--- src/rtl/mbv_pkg.sv ---
// Shared constants and state encoding for the matrix-by-vector unit.
// Latency: n/a (package only).
// Backpressure: n/a (package only).
package mbv_pkg;

    // Rows are padded up to the next NI granule; an exact multiple still gains a full granule.
    function automatic int calc_total(input int n, input int ni);
        return n + (ni - (n % ni));
    endfunction

    localparam int MBV_N            = 3;
    localparam int MBV_NI           = 8;
    localparam int MBV_UNITS        = 4;
    localparam int MBV_EW           = 32;
    localparam int MBV_FRAC         = 16;
    localparam int MBV_TOTAL        = calc_total(MBV_N, MBV_NI);
    localparam int MBV_BEATS_PER_OP = MBV_TOTAL / MBV_UNITS;

    typedef enum logic [1:0] {
        IDLE    = 2'd0,
        COLLECT = 2'd1,
        DONE    = 2'd2,
        HOLD    = 2'd3
    } state_t;

endpackage

--- src/rtl/lane_narrow.sv ---
// Narrows one wide-precision lane (2*FRAC_BITS fraction) to element_width (FRAC_BITS fraction).
// Latency: combinational.
// Backpressure: none; output follows input.
// Ports: lane (2*element_width, signed) in; narrow (element_width) out; clip out (lane was clamped).
// Build option: RESULT_SATURATE_EN clamps out-of-range values and raises clip;
// otherwise the value is truncated and clip is 0.
module lane_narrow #(
    parameter int element_width = 32,
    parameter int FRAC_BITS     = 16
) (
    input  logic [2*element_width-1:0] lane,
    output logic [element_width-1:0]   narrow,
    output logic                       clip
);

    logic signed [2*element_width-1:0] shifted;

    assign shifted = $signed(lane) >>> FRAC_BITS;

`ifdef RESULT_SATURATE_EN
    // In range when every bit from the element sign bit upward is a copy of the sign.
    logic [element_width:0] upper;
    logic                   in_range;

    assign upper    = shifted[2*element_width-1:element_width-1];
    assign in_range = (&upper) | ~(|upper);
    assign clip     = ~in_range;

    always_comb begin
        narrow = shifted[element_width-1:0];
        if (!in_range) begin
            narrow = shifted[2*element_width-1] ? {1'b1, {(element_width-1){1'b0}}}
                                                : {1'b0, {(element_width-1){1'b1}}};
        end
    end
`else
    // Upper bits are discarded by plain truncation.
    logic unused_hi;

    assign unused_hi = ^shifted[2*element_width-1:element_width];
    assign narrow    = shifted[element_width-1:0];
    assign clip      = 1'b0;
`endif

endmodule

--- src/rtl/mbv_result_collector.sv ---
// Collects decoder beats, narrows each lane and packs real rows into out_full; padding rows dropped.
// Latency: done pulses the cycle after the last beat is captured; out_full final in that cycle.
// Backpressure: none; every in_valid beat in COLLECT is taken (one per cycle, gaps allowed).
// Ports: clk, reset (async active-low), start (level, low aborts/rearms), in_valid, in_data
// (MSB lane = lowest row) in; out_full (row 0 in MSB slot), busy, done, overflow (sticky) out.
// Build option: RESULT_SATURATE_EN enables lane saturation and the overflow flag.
module mbv_result_collector
    import mbv_pkg::*;
#(
    parameter int no_of_eqn_per_cluster = MBV_N,
    parameter int element_width         = MBV_EW,
    parameter int no_of_units           = MBV_UNITS,
    parameter int NI                    = MBV_NI,
    parameter int FRAC_BITS             = MBV_FRAC
) (
    input  logic                                         clk,
    input  logic                                         reset,
    input  logic                                         start,
    input  logic                                         in_valid,
    input  logic [2*element_width*no_of_units-1:0]       in_data,
    output logic [no_of_eqn_per_cluster*element_width-1:0] out_full,
    output logic                                         busy,
    output logic                                         done,
    output logic                                         overflow
);

    localparam int TOTAL = calc_total(no_of_eqn_per_cluster, NI);
    localparam int BEATS = TOTAL / no_of_units;
    localparam int CNT_W = (BEATS > 1) ? $clog2(BEATS) : 1;
    localparam logic [CNT_W-1:0] LAST_BEAT = CNT_W'(BEATS - 1);

    state_t                   state;
    logic [CNT_W-1:0]         beat_cnt;
    logic [element_width-1:0] lane_nar [no_of_units];
    logic [no_of_units-1:0]   lane_clip;
    logic                     capture;
    logic                     cap_clip;

    for (genvar k = 0; k < no_of_units; k++) begin : g_lane
        lane_narrow #(
            .element_width(element_width),
            .FRAC_BITS    (FRAC_BITS)
        ) u_lane_narrow (
            .lane  (in_data[2*element_width*(k+1)-1 -: 2*element_width]),
            .narrow(lane_nar[k]),
            .clip  (lane_clip[k])
        );
    end

    // A beat only counts in COLLECT with start still high; an abort cycle writes nothing.
    assign capture = (state == COLLECT) && start && in_valid;

    // Only lanes that land in a real row contribute to overflow; padding lanes are dropped.
    always_comb begin
        cap_clip = 1'b0;
        for (int r = 0; r < no_of_eqn_per_cluster; r++) begin
            if (capture && (beat_cnt == CNT_W'(r / no_of_units))) begin
                cap_clip = cap_clip | lane_clip[no_of_units-1-(r % no_of_units)];
            end
        end
    end

    // Row r arrives on beat r/units in lane units-1-(r%units).
    always_ff @(posedge clk or negedge reset) begin
        if (!reset) begin
            out_full <= '0;
        end else begin
            for (int r = 0; r < no_of_eqn_per_cluster; r++) begin
                if (capture && (beat_cnt == CNT_W'(r / no_of_units))) begin
                    out_full[element_width*(no_of_eqn_per_cluster-r)-1 -: element_width]
                        <= lane_nar[no_of_units-1-(r % no_of_units)];
                end
            end
        end
    end

    always_ff @(posedge clk or negedge reset) begin
        if (!reset) begin
            state    <= IDLE;
            beat_cnt <= '0;
            busy     <= 1'b0;
            done     <= 1'b0;
            overflow <= 1'b0;
        end else begin
            done <= 1'b0;
            case (state)
                IDLE: begin
                    if (start) begin
                        state    <= COLLECT;
                        busy     <= 1'b1;
                        beat_cnt <= '0;
                        overflow <= 1'b0;
                    end
                end
                COLLECT: begin
                    if (!start) begin
                        state    <= IDLE;
                        busy     <= 1'b0;
                        beat_cnt <= '0;
                    end else if (in_valid) begin
                        overflow <= overflow | cap_clip;
                        if (beat_cnt == LAST_BEAT) begin
                            state    <= DONE;
                            busy     <= 1'b0;
                            done     <= 1'b1;
                            beat_cnt <= '0;
                        end else begin
                            beat_cnt <= beat_cnt + CNT_W'(1);
                        end
                    end
                end
                DONE: begin
                    state <= HOLD;
                end
                HOLD: begin
                    if (!start) begin
                        state <= IDLE;
                    end
                end
                default: begin
                    state <= IDLE;
                    busy  <= 1'b0;
                end
            endcase
        end
    end

endmodule

--- config.mk ---
export PLATFORM = asap7
export DESIGN_NAME = mbv_result_collector
export DESIGN_NICKNAME = d
export VERILOG_FILES = /design/src/rtl/mbv_pkg.sv /design/src/rtl/lane_narrow.sv /design/src/rtl/mbv_result_collector.sv
export SDC_FILE = /design/constraint.sdc
export NUM_CORES = 1
export LEC_CHECK = 0
export ABC_CLOCK_PERIOD_IN_PS = 280
export BUFFER_PORTS_ARGS = -buffer_cell BUFx3_ASAP7_75t_R
export CAP_MARGIN = 20
export CORE_MARGIN = 1.2
export CORE_UTILIZATION = 43
export CORNER = TC
export CTS_CLUSTER_SIZE = 8
export DETAILED_ROUTE_END_ITERATION = 12
export GPL_TIMING_DRIVEN = 0
export PLACE_DENSITY = 0.79
export SYNTH_ARGS = -nofsm -noshare
export SYNTH_HDL_FRONTEND = slang
export SYNTH_SLANG_ARGS = --single-unit
--- constraint.sdc ---
# times in ps, capacitances in fF
create_clock -name clk -period 280 [get_ports clk]
set_input_delay 14 -clock clk [delete_from_list [all_inputs] [get_ports clk]]
set_output_delay 14 -clock clk [all_outputs]
set_load 2 [all_outputs]
==> flow_results.org <==
** Floorplan
- I/O pin count :: 359
- The die covers 214 µm².
- The initialized floorplan defines 44 standard-cell rows.
- Chip Width :: 14.6 µm
- Core Area :: 144 µm²
- From bottom edge to top edge, the die measures about 15 µm.
- Starting Density :: 0.446

** Route
- DR vias :: about 6000
- Summed over all nets, wire length on M4 after detailed routing comes to around 340 µm.
- Total wire length :: 1.94 mm
- M3 layer wire length in the routed design :: 890 µm
- Via density per instance :: approximately 5.8
- After detailed routing, the wire length on M2 is 625 µm.
- Remaining antenna violation count :: 0
- Per-cell routed wire length :: 1.87 µm
- Number of design rule violations left after detail routing :: 0
- The highest metal layer carrying signal wires in the routed design is M5.
- The first detailed-routing pass ran for 4 iterations.
- The first routing iteration left ~150 violations.

** Synthesis
- A synthesized cell averages 0.148 µm².
- Yosys cell types :: 22
- Share of the yosys chip area belonging to registers :: 0.594
- Xor and xnor fraction of the mapped netlist area :: 0
- By count the netlist is led by 101 x DFFASRHQNx1_ASAP7_75t_R, 101 x INVx1_ASAP7_75t_R, 94 x AND2x2_ASAP7_75t_R.
- Among all flip-flop cells after synthesis, the most frequent one is DFFASRHQNx1_ASAP7_75t_R.
- Counting every instance in the synthesized netlist gives about 440.
- Of all cell types, the one taking the most synthesized area is DFFASRHQNx1_ASAP7_75t_R.
- Number of synthesized register bits :: 101
- Of the total synthesized cell area, the portion taken by full adders, half adders and majority gates is 0.
- Area contributors post-synth :: DFFASRHQNx1_ASAP7_75t_R 59%, AND2x2_ASAP7_75t_R 13%, AO21x2_ASAP7_75t_R 7.3%, AO21x1_ASAP7_75t_R 7.2%, INVx1_ASAP7_75t_R 6.9%
- Of the total synthesized cell area, the portion taken by AND, OR, NAND and NOR gates is 0.141.
- Synthesized cell area :: approximately 64 µm²
- Share of synthesized flip-flops with an asynchronous set or reset :: 1.00
- By area, the combinational part of the netlist is dominated by compound AO/OA/AOI/OAI gates.
- Area share of the largest cell type after synthesis :: 0.594
- Area fraction in compound gates after synthesis :: 0.157
- For this run, the number of Yosys warnings is 1.

** Place
- At the end of routability-driven placement, the weighted congestion stood at 0.549.
- Timing analysis after detailed placement gives a worst setup slack of 14.3 ps.
- Port bufs :: 197
- The HPWL after detailed placement is 1.27 mm.

** Run
- The tool flagged a number of max-cap violations equal to 0.

** Clock network
- Total clock buffers created by CTS :: 9
- Counting along the longest clock path gives a buffer depth of 2.
- H-tree levels :: 3
- TritonCTS built the clock tree.
- Clock latency on the worst-skew pair, taken at its later pin, is approximately 66 ps.
- Post_cts resized :: 0
- Number of clock sinks :: 101
- The cell sitting at the root of the clock tree is a BUFx4_ASAP7_75t_R.
- Clock transition at the registers of the reported paths :: 30 ps

** Timing
- Transition time at the pin with the least slew margin :: between 100 and 150 ps
- Post-layout min period :: about 270 ps
- Final hold vios :: 0
- Final setup violation count :: 0
- Post-route setup TNS :: 0 ps
- Measured against its own limit, the worst slew margin works out to 0.599.
- Across the routed clock network, the largest skew measured is 4.99 ps.
- Post-route fraction of the period consumed by the critical path :: 0.976
- Across all hold checks on the routed design, the worst slack comes to 5.64 ps.
- Final WS setup :: 6.67 ps
- Setup repair after global routing missed its margin :: no
- Based on the critical path, the design can be clocked at up to 3660 MHz.
- Final-report max-slew violation count :: 0

** Worst setup path
- STA classifies the critical path endpoint as a flip-flop.
- For the worst setup path, the data arrival time is roughly 320 ps.
- Cells traversed along the worst timing path :: INVx2 > AND5x2 > BUFx6f > BUFx3 > AND2x2 > AO21x2
- On the critical path, the stage with the largest delay is an instance of DFFASRHQNx1_ASAP7_75t_R.
- The worst setup path is launched from a flip-flop.
- Data required, critical path :: ~330 ps
- Critical path peak fanout :: 10
- The setup path with the least slack is of type flip-flop to flip-flop.
- Crit-path max cell delay :: 80 ps

** Run status
- The run finished with clean final reports.

** Power and ir drop
- Reported leakage power :: approximately 0.086 µW
- In this run the power density over the cells is 18700 mW/mm².
- Worst ir drop on vdd :: 5.36 mV

** Global route
- Via count of the first global-routing pass :: 5616
- For this run, the total global-route usage over all layers was measured as 0.104.
- The first global-routing pass estimated around 2.8 mm of wire.
- After global routing the overflow that remains totals 0.
- Pin count of the biggest net entering global routing :: 43

** Final layout
- Nets :: 1208
- Synthesis-to-finish area growth :: 64.5%
- Share of final-layout standard cells stronger than drive strength 1 :: 0.619
- Measured on the finished design, the core utilization comes to 0.734.
- Ant diodes :: 0

** Min path
- Worst hold-check path type :: input pin to flip-flop
critical path, delay by kind of cell, from the launching register on:
| kind | cells | cell delay, ps |
|---|---|---|
| AOI/OAI and AO/OA | 1 | 17 |
| buffers and inverters | 3 | 77 |
| DFF | 1 | 80 |
| and+or+nand+nor | 2 | 76 |
power breakdown:
part	total, µW	switching [µW]	internal, µW
Clock	251	136	115
Combinational	981	459	522
Sequential	753	66.0	687
Total	1980	660	1320
cells in the final DEF, fill, tap and decap left out, drive strengths merged:
cell,netlist,layout
AOI22,1,1
OR5,1,1
OA21,5,5
OR2,2,2
AO32,1,1
DFFASRHQN,101,101
TIEHI,1,101
TIELO,1,1
AO21,99,99
BUF,22,437
AND5,2,2
AND3,1,1
INV,103,105
OR3,1,1
AND2,94,94
worst paths after layout:
kind	start	endpoint	slack [ps]	cells after the start
max	state[0]	out_full[14]	7	6
min	in_valid	done	6	4
max reg2reg	state[0]	out_full[14]	7	6
min reg2reg	out_full[75]	out_full[75]	69	2
max in group asynchronous	reset	out_full[29]	205	5
min in group asynchronous	reset	out_full[69]	8	5
metal layers:
metal | up-vias | GRT usage
M7 | - | 0
M6 | 0 | 0
M5 | 0 | 0.0329
M4 | 76 | 0.0532
M3 | 571 | 0.194
M2 | 3137 | 0.236
M1 | 2224 | -
through the flow:
| stage | std cells | total power, µW | cell area, µm² |
|---|---|---|---|
| finish | 1040 | 1980 | 106 |
| detailed placement | 822 | 1680 | 89.4 |
| global placement | 820 | 1660 | 88.6 |
| CTS | 1006 | 1960 | 104 |
| floorplan | 535 | 1270 | 68.8 |
| global route | 1040 | 2050 | 106 |
flip-flops by register name, summed over array words and instances, names as in the netlist:
name      flops
out_full     96
done          1
state         2
busy          1
beat_cnt      1
repair_timing:
action / in CTS / in global routing
hold endpoints to repair: 129 / 18
setup endpoints to repair: 0 / 2
hold buffers: 169 / 33
setup buffers: 0 / 1
cell type report:
class	instances	area, µm²
fillers	592	38.3
well taps	88	2.57
multi-input cells	207	19.2
flip-flops and latches	101	38.3
inverters	103	4.53
clock buffers	13	1.68
repair buffers	402	32.8
plain buffers	22	2.32
tie cells	102	4.46
clock inverters	2	0.160
logic make-up (layout without fill, tap and decap cells):
kind of cell           count (synthesis)  after routing
AO/OA/AOI/OAI                        106            106
AND/OR/NAND/NOR                      101            101
flip-flops                           101            101
buffers and inverters                125            542
other                                  2            102
Note: power is estimated with default switching activity, not from simulation.
